[src/rtl/cmp_pkg.sv]
// Shared encodings for the sequential magnitude comparator:
// result codes and the scan FSM state type.
package cmp_pkg;
  localparam logic [1:0] CMP_EQ = 2'b00;
  localparam logic [1:0] CMP_LT = 2'b01;
  localparam logic [1:0] CMP_GT = 2'b10;

  typedef enum logic [1:0] {IDLE, SCAN, DONE} state_t;
endpackage

[src/rtl/chunk_cmp.sv]
// Combinational compare of one CHUNK-bit slice. With top_signed set, the MSBs
// are flipped so an unsigned compare gives two's-complement order.
module chunk_cmp
  import cmp_pkg::*;
#(
  parameter int CHUNK = 8
) (
  input  logic [CHUNK-1:0] a,
  input  logic [CHUNK-1:0] b,
  input  logic             top_signed,
  output logic [1:0]       res
);
  logic [CHUNK-1:0] a_m, b_m;

  always_comb begin
    a_m = a;
    b_m = b;
    if (top_signed) begin
      a_m[CHUNK-1] = ~a[CHUNK-1];
      b_m[CHUNK-1] = ~b[CHUNK-1];
    end
    if (a_m < b_m)      res = CMP_LT;
    else if (a_m > b_m) res = CMP_GT;
    else                res = CMP_EQ;
  end
endmodule

[src/rtl/seq_magnitude_comparator.sv]
// Valid/ready magnitude comparator: scans operands MSB-first, CHUNK bits per
// clock, stopping at the first differing chunk.
module seq_magnitude_comparator
  import cmp_pkg::*;
#(
  parameter int WIDTH = 32,
  parameter int CHUNK = 8
) (
  input  logic                               clk,
  input  logic                               rst,
  input  logic                               in_valid,
  output logic                               in_ready,
  input  logic [WIDTH-1:0]                   in_a,
  input  logic [WIDTH-1:0]                   in_b,
  input  logic                               in_signed,
  output logic                               out_valid,
  input  logic                               out_ready,
  output logic [1:0]                         out_result,
  output logic [$clog2(WIDTH/CHUNK+1)-1:0]   out_chunks
);
  localparam int NCHUNK = WIDTH / CHUNK;
  localparam int IW     = (NCHUNK > 1) ? $clog2(NCHUNK) : 1;
  localparam int CW     = $clog2(NCHUNK + 1);
  localparam logic [IW-1:0] IDX_TOP = IW'(NCHUNK - 1);

  if (WIDTH < 2 || CHUNK < 1 || CHUNK > WIDTH || (WIDTH % CHUNK) != 0) begin : g_bad_params
    $error("seq_magnitude_comparator: illegal WIDTH/CHUNK combination");
  end

  state_t           state, state_nxt;
  logic [WIDTH-1:0] a_q, b_q;
  logic             sgn_q;
  logic [IW-1:0]    idx;
  logic [CW-1:0]    cnt;
  logic [CHUNK-1:0] ca, cb;
  logic             top_signed;
  logic [1:0]       cres;

  assign ca         = a_q[idx*CHUNK +: CHUNK];
  assign cb         = b_q[idx*CHUNK +: CHUNK];
  assign top_signed = sgn_q && (idx == IDX_TOP);

  chunk_cmp #(.CHUNK(CHUNK)) u_chunk_cmp (
    .a          (ca),
    .b          (cb),
    .top_signed (top_signed),
    .res        (cres)
  );

  always_ff @(posedge clk) begin
    if (rst) state <= IDLE;
    else     state <= state_nxt;
  end

  always_comb begin
    state_nxt = state;
    case (state)
      IDLE:    if (in_valid) state_nxt = SCAN;
      SCAN:    if (cres != CMP_EQ || idx == '0) state_nxt = DONE;
      DONE:    if (out_ready) state_nxt = IDLE;
      default: state_nxt = IDLE;
    endcase
  end

  always_comb begin
    in_ready  = (state == IDLE);
    out_valid = (state == DONE);
  end

  // Operand latch, scan index/count and registered result.
  always_ff @(posedge clk) begin
    if (rst) begin
      a_q        <= '0;
      b_q        <= '0;
      sgn_q      <= 1'b0;
      idx        <= '0;
      cnt        <= '0;
      out_result <= CMP_EQ;
      out_chunks <= '0;
    end else begin
      case (state)
        IDLE: if (in_valid) begin
          a_q   <= in_a;
          b_q   <= in_b;
          sgn_q <= in_signed;
          idx   <= IDX_TOP;
          cnt   <= '0;
        end
        SCAN: begin
          cnt <= cnt + CW'(1);
          if (cres != CMP_EQ) begin
            out_result <= cres;
            out_chunks <= cnt + CW'(1);
          end else if (idx == '0) begin
            out_result <= CMP_EQ;
            out_chunks <= CW'(NCHUNK);
          end else begin
            idx <= idx - IW'(1);
          end
        end
        default: ;
      endcase
    end
  end
endmodule

[config.mk]
export PLATFORM = asap7
export DESIGN_NAME = seq_magnitude_comparator
export DESIGN_NICKNAME = d
export VERILOG_FILES = /design/src/rtl/cmp_pkg.sv /design/src/rtl/chunk_cmp.sv /design/src/rtl/seq_magnitude_comparator.sv
export SDC_FILE = /design/constraint.sdc
export NUM_CORES = 1
export LEC_CHECK = 0
export ABC_CLOCK_PERIOD_IN_PS = 480
export BUFFER_PORTS_ARGS = -buffer_cell BUFx2_ASAP7_75t_R
export CAP_MARGIN = 20
export CORE_MARGIN = 0.5
export CORE_UTILIZATION = 50
export CORNER = TC
export CTS_CLUSTER_DIAMETER = 40
export DETAILED_ROUTE_END_ITERATION = 6
export HOLD_SLACK_MARGIN = 6.0
export PLACE_DENSITY = 0.76
export SKIP_CTS_REPAIR_TIMING = 1
export SLEW_MARGIN = 20
export SYNTH_ARGS = -nofsm -noshare
export SYNTH_HDL_FRONTEND = slang
export SYNTH_SLANG_ARGS = --single-unit
[constraint.sdc]
# times in ps, capacitances in fF
create_clock -name clk -period 480 [get_ports clk]
set_input_delay 48 -clock clk [delete_from_list [all_inputs] [get_ports clk]]
set_output_delay 48 -clock clk [all_outputs]
set_load 5 [all_outputs]
==> Yosys cells after proc, flatten, opt, wreduce, memory -nomap -nowiden <==
Cells that the tools add are included.
{ "classes": {"add_sub_neg": 2, "magnitude_cmp": 2, "eq_ne": 8, "shift": 2, "mux": 18, "n_bitwise": 2, "reduce_logical": 12} }
{ "ops": {"columns": ["op", "count"], "rows": [
  ["variable part select 32 x 6 -> 8 bit", 2],
  ["two-way mux 2 bit", 10],
  ["two-way mux 3 bit", 3],
  ["greater-than comparator 8 bit", 1],
  ["less-than comparator 8 bit", 1],
  ["!= test 2 bit (second input constant)", 4],
  ["case mux 2 bit (3 select lines)", 1],
  ["case mux 3 bit (2 select lines)", 1],
  ["AND reduction 2 bit", 3],
  ["nonzero test 2 bit", 3],
  ["equality test 2 bit (second input constant)", 2],
  ["zero test 2 bit", 2],
  ["case mux 2 bit (2 select lines)", 1],
  ["AND reduction 4 bit", 1],
  ["adder 3 x 1 -> 3 bit (second input constant)", 1],
  ["AND reduction 3 bit", 1],
  ["equality test 2 x 1 -> 1 bit (second input constant)", 1],
  ["two-way mux 1 bit", 2],
  ["!= test 2 x 1 -> 1 bit (second input constant)", 1],
  ["inverter 1 bit", 2],
  ["subtractor 2 x 1 -> 2 bit (second input constant)", 1],
  ["logical AND 1 bit", 1],
  ["logical OR 1 bit", 1]
]} }
{ "word_totals": {"register_bits": 77, "in_bits": 69, "out_inout_bits": 7, "elab_cells": 54} }

==> Longest topological paths before layout <==
Gate-level depths: netlist of the first run.
{ "depth": {"depth_word": 10, "ltp_mapped": 9, "depth_no_buf": 7} }

==> Hierarchy <==
From an unflattened synthesis of the first run, not the netlist that was laid out.
{ "hier_totals": {"cells_unflattened": 442, "area_unflattened_um2": 55.929} }
{ "by_module_without_submodules": {"columns": ["mod", "n_inst", "cells_each", "area_per_inst_um2", "seq_area_each_um2"], "rows": [
  ["seq_magnitude_comparator", 1, 407, 52.342, 22.453],
  ["chunk_cmp", 1, 35, 3.587, 0.000]
]} }

==> Least setup slack after synthesis of the first run <==
No wires, ideal clock.
{ "synth_timing": {"kind": "register to register", "from": "reg idx[0]", "to": "reg out_chunks[1]", "setup_ps": 20.4, "t_arrival_ps": 355.6, "required_ps": 459.6, "slack_ps": 103.9, "path_stages_with_launch": 10, "n_path_buf": 2, "synth_period_minus_slack_ps": 376.1, "cell_sequence": "DFFHQNx1 -> INVx3 -> BUFx4f -> AOI211x1 -> OA211x2 -> OR5x1 -> OR5x1 -> BUFx3 -> NAND2x1 -> AO32x1"} }
{ "synth_between": {"elab_chain_cells": 9, "word_cells_on_any_way": 17, "cone_classes": "order compare: 2; eq/ne: 1; shift: 2; mux: 5; bitwise: 2; reduce/logical: 5"} }
{ "synth_rtl": {"columns": ["element", "line_no", "source"], "rows": [
  ["from (decl)", "seq_magnitude_comparator.sv:33", "logic [IW-1:0] idx;"],
  ["from (signal assigned)", "seq_magnitude_comparator.sv:98", "idx <= idx - IW'(1);"],
  ["variable part select 32 x 6 -> 8 bit, or another cell as far along", "seq_magnitude_comparator.sv:39", "assign ca = a_q[idx*CHUNK +: CHUNK];"],
  ["inverter 1 bit, or another cell as far along", "chunk_cmp.sv:19", "a_m[CHUNK-1] = ~a[CHUNK-1];"],
  ["two-way mux 1 bit", "chunk_cmp.sv:18", "if (top_signed) begin"],
  ["greater-than comparator 8 bit", "chunk_cmp.sv:23", "else if (a_m > b_m) res = CMP_GT;"],
  ["two-way mux 2 bit", "chunk_cmp.sv:23", null],
  ["two-way mux 2 bit", "chunk_cmp.sv:22", "if (a_m < b_m) res = CMP_LT;"],
  ["nonzero test 2 bit", "seq_magnitude_comparator.sv:91", "if (cres != CMP_EQ) begin"],
  ["nonzero test 2 bit (no line)", null, null],
  ["AND reduction 2 bit (no line)", null, null],
  ["to (signal assigned)", "seq_magnitude_comparator.sv:93", "out_chunks <= cnt + CW'(1);"],
  ["to (signal assigned)", "seq_magnitude_comparator.sv:96", "out_chunks <= CW'(NCHUNK);"],
  ["to (decl)", "seq_magnitude_comparator.sv:19", "output logic [$clog2(WIDTH/CHUNK+1)-1:0] out_chunks"]
]} }
Parallel ways exist; a longest one is shown, timed or not.
A chain may end at the register's enable or synchronous reset.

==> Final worst setup path of the first run <==
{ "layout_timing": {"from": "reg idx[0]", "to": "reg out_chunks[0]"} }
The elaborated chain is that of the path after synthesis.

==> key figures, run 1 <==
Global routing
  – Vias in the first global route: 3,826
  – Largest net degree at the start of global routing: 117
  – Tot GR Track Use: 9.72%
  – First-pass GRT wire length: 1.74 mm
  – GR Overflow Total: 0

Power
  – Worst-case vdd ir drop: 3.89 mV
  – P per Cell Area: 7330 nW/um^2
  – Total power: 495 uW
  – P_leak: 0.0524 uW

Clocking
  – CTS tree: done
  – Clock slew at the register clock pins of the worst setup and hold paths: 25 ps
  – # clock sinks: 77
  – H-tree Lvls: 3
  – Clock Path Buffers: 2
  – CTS Buf Count: 9
  – Worst-Skew Late Latency: 64 ps
  – CTS root buffer: BUFx4

Synth
  – Yosys top cell area share: 37.5%
  – Avg Cell Area, Syn: 0.141 sq um
  – Synth area leaders: DFFHQNx1, OA211x2, NAND2x1
  – Primary FF master, synth: DFFHQNx1
  – Yosys reg bits: 77
  – Net count after synthesis: 494
  – Yosys Warn Count: 1
  – Area leader, netlist: DFFHQNx1
  – Register area share after synthesis: 37.5%
  – Adder-Cell Fraction of Synth Area: 0%
  – Largest family of logic cells by synthesized area: compound AO/OA/AOI/OAI gates
  – Syn Inst Count: 425
  – Mapped cell area: 60.0 sq um
  – Async SR Flop Fraction: 0%
  – Post-synth cell types: 30
  – Xor-xnor portion of the synthesized cell area: 0.535%
  – Compound-Gate Fraction of Synth Area: 37.6%
  – Post-synthesis simple-gate area fraction: 17.8%

Timing
  – Final Hold Violating Endpoints: 0
  – RSZ-0062 raised after global routing: false
  – Final Max Tran Viols: 74
  – Crit share post-route: 88.4%
  – Final Critical Period: 424 ps
  – Relative slew margins: -25.2%
  – Worst Skew: 4.02 ps
  – Final TNS setup: 0 ps
  – Worst Tran Pin Value: 401 ps
  – Fmax: 2.36 GHz
  – Hold_ws: 12.4 ps
  – Final Setup Violations: 0

Routing
  – DRT iter0 DRCs: 199
  – Via count: 4,162
  – Post-DRT Antenna Nets: 0
  – Vias per cell: 7.33
  – DR pass1 iterations: 3
  – Final wirelength: 1.10 mm
  – DRC violations left: 0
  – Post-DR wirelength/cell: 1.93 microns

Critical path
  – Reg2Reg Setup Slack: 56 ps
  – Worst R2R Path Depth: 8
  – Crit path max fanout: 28
  – Worst path required time: 532 ps
  – Critical Path Sink Type: flip-flop
  – Startpoint types: flip-flop
  – Crit path kind: reg2reg
  – Reg2reg end: out_chunks[0]$_SDFFE_PP0P_
  – Arrival @ worst endpoint: 476 ps
  – Worst r2r src: idx[0]$_SDFFE_PP0P_

Job
  – Max-cap violations: 0

Floorplanning
  – CORE AREA: 118 sq um
  – Std-Cell Rows: 40
  – Initial Util: 50.9%
  – Die W: 12.0 microns
  – DIE HEIGHT: 12.0 microns
  – Die area: 143 sq um
  – IO Pins: 76

Hold path
  – Hold endpoint: a_q[10]$_SDFFE_PP0P_
  – Hold Startpoint: in_a[10]
  – Worst Hold Class: in2reg
  – Cell count of the worst hold path: 2

Placement
  – GPL Wtd Cong: 0.597
  – Hpwl dp: 762 microns
  – Buffers on Ports: 75

Final layout
  – Most frequent cells in the layout: OA211x2, BUFx2, DFFHQNx1, NAND2x1, AND2x2
  – Commonest non-fill, non-tap cell in the layout: OA211x2
  – Fill count: 603
  – Final-stage net count: 552
  – Share of cells above drive strength 1: 51.6%
  – ANT cells: 0
  – Layout overhead on the synthesized area: 12.5%

Status
  – Run status: complete, but fails checks
  – Failing checks: max-slew violations
## stage by stage
stage | utilization (%) | instances | instance area [sq um] | setup slack [ps]
6_report | 57.2 | 568 | 67.4 | 55.8
5_1_grt | 57.2 | 568 | 67.4 | 45.6
3_5_place_dp | 55.6 | 550 | 65.5 | 59.1
3_3_place_gp | 55.6 | 550 | 65.5 | 65.0
4_1_cts | 57.1 | 566 | 67.3 | 59.2
2_1_floorplan | - | 425 | 60.0 | 104
## area by class of cell
| type | instances | area (sq um) | area share, % |
|---|---|---|---|
| inverter | 27 | 1.22 | 1.82 |
| clock buffer | 14 | 1.63 | 2.42 |
| multi-input combinational | 286 | 33.5 | 49.7 |
| tap | 80 | 2.33 | 3.46 |
| clock inverter | 2 | 0.146 | 0.216 |
| sequential | 77 | 22.5 | 33.3 |
| timing repair buffer | 82 | 6.11 | 9.06 |
## cell usage after synthesis, types with 2 or more instances
master,instances
AO211x2,24
OR5x1,2
OA21x2,3
OAI22x1,3
AOI21x1,2
OAI21x1,2
OR4x1,4
OR3x1,5
AO21x1,17
AND2x2,27
INVx1,26
BUFx6f,2
BUFx3,2
AO32x1,3
NAND2x1,70
AO221x1,2
NOR2x1,4
AND3x1,4
OR2x2,3
AOI221x1,2
OA211x2,91
BUFx2,30
AOI211x1,14
DFFHQNx1,77
## flip-flops by register name, indices dropped and copies added, names as in the netlist
name,flops
out_result,2
cnt,3
sgn_q,1
b_q,32
state,2
a_q,32
out_chunks,3
idx,2
## power breakdown
group | leakage [uW] | internal, uW | switching [uW]
clock | 0.00218 | 62.3 | 65.0
combinational | 0.0327 | 74.4 | 68.7
sequential | 0.0175 | 211 | 12.8
total | 0.0524 | 348 | 146
## routing by layer
layer / global-route usage [%] / wire, microns / vias to the layer above
M3: 18.1 / 523 / 225
M5: 3.09 / 38 / 0
M7: 0 / 0 / -
M6: 0 / 0 / 0
M1: - / - / 1669
M2: 22.9 / 434 / 2209
M4: 3.77 / 102 / 59
## worst max-delay path, stage by stage (launching register included)
cell	delay, ps
DFFHQNx2	70
BUFx3	41
AND2x2	38
AO211x2	26
OA211x2	40
OR5x1	55
OR5x1	63
NAND2x1	38
AO32x1	30
## cells by family after synthesis
family,after synthesis
xor gates and xnor gates,2
buffers and inverters,62
and+or+nand+nor,120
DFF,77
AOI/OAI and AO/OA,164
## worst max path at each step
stage,start,endpoint,depth (start not counted)
finish,idx[0]$_SDFFE_PP0P_,out_chunks[0]$_SDFFE_PP0P_,8
global route,idx[0]$_SDFFE_PP0P_,out_chunks[0]$_SDFFE_PP0P_,8
CTS,idx[0]$_SDFFE_PP0P_,out_chunks[0]$_SDFFE_PP0P_,8
detailed placement,idx[0]$_SDFFE_PP0P_,out_chunks[0]$_SDFFE_PP0P_,8
global placement,idx[0]$_SDFFE_PP0P_,out_chunks[0]$_SDFFE_PP0P_,8
floorplan,idx[0]$_SDFFE_PP0P_,out_chunks[1]$_SDFFE_PP0P_,9
Power figures use the tool's default switching activity.
==> inputs of run 2 (changes only) <==
--- a/config.mk
+++ b/config.mk
@@ -11,6 +11,7 @@
 export CORE_MARGIN = 0.5
 export CORE_UTILIZATION = 50
 export CORNER = TC
+export CTS_BUF_LIST = BUFx4_ASAP7_75t_R BUFx8_ASAP7_75t_R
 export CTS_CLUSTER_DIAMETER = 40
 export DETAILED_ROUTE_END_ITERATION = 6
 export HOLD_SLACK_MARGIN = 6.0
==> key figures, run 2 (synthesized netlist as in run 1, its figures left out) <==
Power
  – Worst-case vdd ir drop: 3.44 mV
  – Clock network power share: 24.4%
  – Sequential power share: 46.2%
  – Share of total power in combinational logic: 29.4%
  – Switching Share: 30.1%
  – Total power: 485 uW
  – Internal power: 339 uW
  – P_leak: 0.0521 uW
  – P per Cell Area: 7210 nW/um^2
  – Net switching power: 146 uW

Job
  – Max-cap violations: 0

Routing
  – DRT iter0 DRCs: 180
  – Via count: 4,145
  – Post-DR wirelength/cell: 1.93 microns
  – Post-DRT Antenna Nets: 0
  – DR pass1 iterations: 4
  – Final wirelength: 1.09 mm
  – DRC violations left: 0
  – Vias per cell: 7.30

Critical path
  – Critical Path Sink Type: flip-flop
  – Most frequent cell on the critical path: OR5x1
  – CP max-delay cell: DFFHQNx2
  – Buf/Inv on CP: 1
  – Arrival @ worst endpoint: 475 ps
  – Worst path required time: 532 ps
  – Top delay family on crit path: simple AND/OR/NAND/NOR gates
  – Largest stage delay, worst path: 70 ps
  – CP cell instances: BUFx3 > AND2x2 > AO211x2 > OA211x2 > OR5x1 > OR5x1 > NAND2x1 > AO32x1
  – Crit path max fanout: 28
  – Startpoint types: flip-flop
  – Crit path kind: reg2reg

Floorplanning
  – Std-Cell Rows: 40
  – Die area: 143 sq um
  – DIE HEIGHT: 12.0 microns
  – Die W: 12.0 microns
  – Initial Util: 50.9%
  – IO Pins: 76
  – CORE AREA: 118 sq um

Global routing
  – Tot GR Track Use: 9.76%
  – Largest net degree at the start of global routing: 117
  – First-pass GRT wire length: 1.74 mm
  – GR Overflow Total: 0
  – Vias in the first global route: 3,844

Final layout
  – Share of cells above drive strength 1: 51.6%
  – Fill count: 609
  – Layout overhead on the synthesized area: 12.2%
  – Final-stage net count: 552
  – ANT cells: 0
  – Biggest regs: a_q (32), b_q (32)
  – Commonest non-fill, non-tap cell in the layout: OA211x2
  – Most frequent cells in the layout: OA211x2, BUFx2, DFFHQNx1, NAND2x1, AND2x2

Status
  – Run status: complete, but fails checks
  – Failing checks: max-slew violations

Timing
  – Worst Skew: 4.41 ps
  – Hold_ws: 12.4 ps
  – Final Critical Period: 424 ps
  – Final Setup Violations: 0
  – Relative slew margins: -9.05%
  – RSZ-0062 raised after global routing: false
  – Final Hold Violating Endpoints: 0
  – Fmax: 2.36 GHz
  – Final Max Tran Viols: 42
  – Final TNS setup: 0 ps
  – Worst Tran Pin Value: 349 ps
  – Crit share post-route: 88.3%

Placement
  – GPL Wtd Cong: 0.597
  – Hpwl dp: 762 microns
  – Buffers on Ports: 75

Clocking
  – Clock slew at the register clock pins of the worst setup and hold paths: 24 ps
  – Clock Path Buffers: 2
  – CTS tree: done
  – CTS Buf Count: 9
  – CTS root buffer: BUFx4
  – Worst-Skew Late Latency: 64 ps
  – # clock sinks: 77
  – H-tree Lvls: 3

Hold path
  – Worst Hold Class: in2reg
==> run 2: layout make-up <==
| type | count | area (sq um) | area share [%] |
|---|---|---|---|
| clock buffer | 12 | 1.37 | 2.04 |
| clock inverter | 4 | 0.262 | 0.390 |
| inverter | 27 | 1.22 | 1.82 |
| multi-input combinational | 286 | 33.5 | 49.8 |
| sequential | 77 | 22.5 | 33.4 |
| tap | 80 | 2.33 | 3.47 |
| timing repair buffer | 82 | 6.11 | 9.08 |
==> run 2: power by group through the flow <==
stage                     clock network [uW]  registers, uW  logic, uW
after floorplan                            0            230        121
after global placement                     0            232        138
after detailed placement                   0            232        139
after CTS                                119            224        140
after global routing                     126            225        147
final                                    118            224        142
==> run 2: metal layers <==
metal  vias to the layer above  routed length (microns)  part of all wire (%)  GRT usage, %
M2                        2200                      435                    40          22.8
M6                           0                        0                     0             0
M7                           -                        0                     0             0
M3                         223                      520                    48          18.2
M1                        1669                        -                     -             -
M4                          53                       98                   9.0          3.43
M5                           0                       40                   3.7          3.71
==> run 2: worst paths after layout <==
check / start / end / slack, ps / cells past startpoint
setup / recovery: idx[0]$_SDFFE_PP0P_ / out_chunks[0]$_SDFFE_PP0P_ / 56 / 8
hold reg to reg: out_chunks[2]$_SDFFE_PP0P_ / out_chunks[2]$_SDFFE_PP0P_ / 63 / 1
hold / removal: in_b[8] / b_q[8]$_SDFFE_PP0P_ / 12 / 2
setup reg to reg: idx[0]$_SDFFE_PP0P_ / out_chunks[0]$_SDFFE_PP0P_ / 56 / 8
==> run 2: per-stage QoR <==
stage / std cells / utilization, % / area [sq um] / setup WS, ps
after floorplan: 425 / - / 60.0 / 104
after CTS: 566 / 57.0 / 67.1 / 59.0
after global placement: 550 / 55.6 / 65.5 / 65.0
after detailed placement: 550 / 55.6 / 65.5 / 59.1
after global routing: 568 / 57.1 / 67.3 / 45.5
final: 568 / 57.1 / 67.3 / 56.2
==> inputs of run 3 (changes only) <==
--- a/config.mk
+++ b/config.mk
@@ -5,7 +5,7 @@
 export SDC_FILE = /design/constraint.sdc
 export NUM_CORES = 1
 export LEC_CHECK = 0
-export ABC_CLOCK_PERIOD_IN_PS = 480
+export ABC_CLOCK_PERIOD_IN_PS = 440
 export BUFFER_PORTS_ARGS = -buffer_cell BUFx2_ASAP7_75t_R
 export CAP_MARGIN = 20
 export CORE_MARGIN = 0.5
==> constraint.sdc (replaced) <==
# times in ps, capacitances in fF
create_clock -name clk -period 440 [get_ports clk]
set_input_delay 44 -clock clk [delete_from_list [all_inputs] [get_ports clk]]
set_output_delay 44 -clock clk [all_outputs]
set_load 5 [all_outputs]
==> key figures, run 3 (synthesized netlist as in run 1, its figures left out) <==
Power
  – Total power: 548 uW
  – Internal power: 392 uW
  – Share of total power in combinational logic: 28.8%
  – P per Cell Area: 7920 nW/um^2
  – P_leak: 0.0543 uW
  – Net switching power: 156 uW
  – Clock network power share: 26.5%
  – Switching Share: 28.5%
  – Sequential power share: 44.7%
  – Worst-case vdd ir drop: 3.95 mV

Critical path
  – Startpoint types: flip-flop
  – CP max-delay cell: DFFHQNx2
  – Worst r2r src: idx[0]$_SDFFE_PP0P_
  – Critical Path Start: idx[0]$_SDFFE_PP0P_
  – Largest stage delay, worst path: 74 ps
  – Crit path kind: reg2reg
  – Worst path required time: 491 ps
  – Arrival @ worst endpoint: 467 ps
  – CP cell instances: INVx3 > AOI211x1 > OA211x2 > OR5x1 > OR5x1 > NAND2x1 > AO32x1
  – Critical Path Sink Type: flip-flop
  – Crit path max fanout: 28
  – Most frequent cell on the critical path: OR5x1
  – Reg2Reg Setup Slack: 24 ps

Routing
  – Vias per cell: 7.14
  – Final wirelength: 1.10 mm
  – DR pass1 iterations: 4
  – Post-DR wirelength/cell: 1.86 microns
  – Via count: 4,206
  – DRT iter0 DRCs: 101
  – DRC violations left: 0
  – Post-DRT Antenna Nets: 0

Global routing
  – GR Overflow Total: 0
  – First-pass GRT wire length: 1.78 mm
  – Tot GR Track Use: 9.86%
  – Vias in the first global route: 3,852
  – Largest net degree at the start of global routing: 118

Floorplanning
  – IO Pins: 76
  – DIE HEIGHT: 12.0 microns
  – CORE AREA: 118 sq um
  – Die W: 12.0 microns
  – Die area: 143 sq um
  – Std-Cell Rows: 40
  – Initial Util: 50.9%

Timing
  – Final Max Tran Viols: 0
  – Final Hold Violating Endpoints: 0
  – Worst setup margin: 24.0 ps
  – Worst Tran Pin Value: 248 ps
  – Final TNS setup: 0 ps
  – Final Critical Period: 416 ps
  – Relative slew margins: 22.6%
  – Fmax: 2.40 GHz
  – Worst Skew: 3.36 ps
  – Hold_ws: 9.92 ps
  – RSZ-0062 raised after global routing: false
  – Final Setup Violations: 0
  – Crit share post-route: 94.5%

Final layout
  – Share of cells above drive strength 1: 53.6%
  – Area of the multi-input gates: 33.5 sq um
  – Final-stage net count: 573
  – ANT cells: 0
  – Commonest non-fill, non-tap cell in the layout: BUFx2
  – Fill count: 601
  – Reg area: 22.5 sq um
  – Layout overhead on the synthesized area: 15.5%
  – Final Non-Filler Cells: 589
  – Most frequent cells in the layout: BUFx2, OA211x2, DFFHQNx1, NAND2x1, AND2x2
  – Biggest regs: a_q (32), b_q (32)

Placement
  – GPL Wtd Cong: 0.597
  – Buffers on Ports: 75
  – Pre-CTS WS: 27.6 ps
  – Placed cell count: 551
  – Hpwl dp: 771 microns

Hold path
  – Worst Hold Class: in2reg
  – Hold Startpoint: in_b[24]

Clocking
  – CTS root buffer: BUFx4
  – H-tree Lvls: 3
  – CTS tree: done
  – # clock sinks: 77
  – CTS Buf Count: 9
  – Worst-Skew Late Latency: 63 ps
  – Clock slew at the register clock pins of the worst setup and hold paths: 23 ps
  – Clock Path Buffers: 2

Job
  – Max-cap violations: 0

Status
  – Run status: finished clean
-- run 3: cell count changes in the layout (fill, tap and decap cells not counted), sizes merged --
cell  before  now
INV       31   27
BUF       94  119
-- run 3: metrics by stage --
stage	area (sq um)	util, %
2_1_floorplan	60.0	-
3_5_place_dp	65.7	55.8
5_1_grt	69.2	58.8
6_report	69.2	58.8
4_1_cts	67.6	57.4
3_3_place_gp	65.7	55.8
-- run 3: final timing paths --
path,to,depth (start not counted)
hold reg to reg,out_chunks[2]$_SDFFE_PP0P_,1
setup reg to reg,out_chunks[0]$_SDFFE_PP0P_,7
setup / recovery,out_chunks[0]$_SDFFE_PP0P_,7
hold / removal,b_q[24]$_SDFFE_PP0P_,2
-- run 3: cell type report --
class	count	share of cell area [%]
tap	80	3.37
sequential	77	32.4
timing repair buffer	103	11.2
inverter	27	1.77
clock buffer	16	2.78
multi-input combinational	286	48.4
-- run 3: power groups by stage --
stage               clock network, uW  logic (uW)  registers, uW
floorplan                           0         132            251
CTS                               147         153            245
finish                            146         158            245
global placement                    0         150            253
global route                      153         165            246
detailed placement                  0         152            253
-- run 3: worst max-delay path: cells and delay by family, from the launching register on --
family	cells	cell delay (ps)
AOI/OAI and AO/OA	3	117
DFF	1	74
buffers and inverters	1	47
and+or+nand+nor	3	156
-- run 3: per-layer routing --
layer	up-vias	wire length, microns	track usage, %
M2	2215	456	23.6
M7	-	0	0
M4	50	80	2.94
M3	230	529	18.8
M1	1711	-	-
M6	0	0	0
M5	0	30	3.00
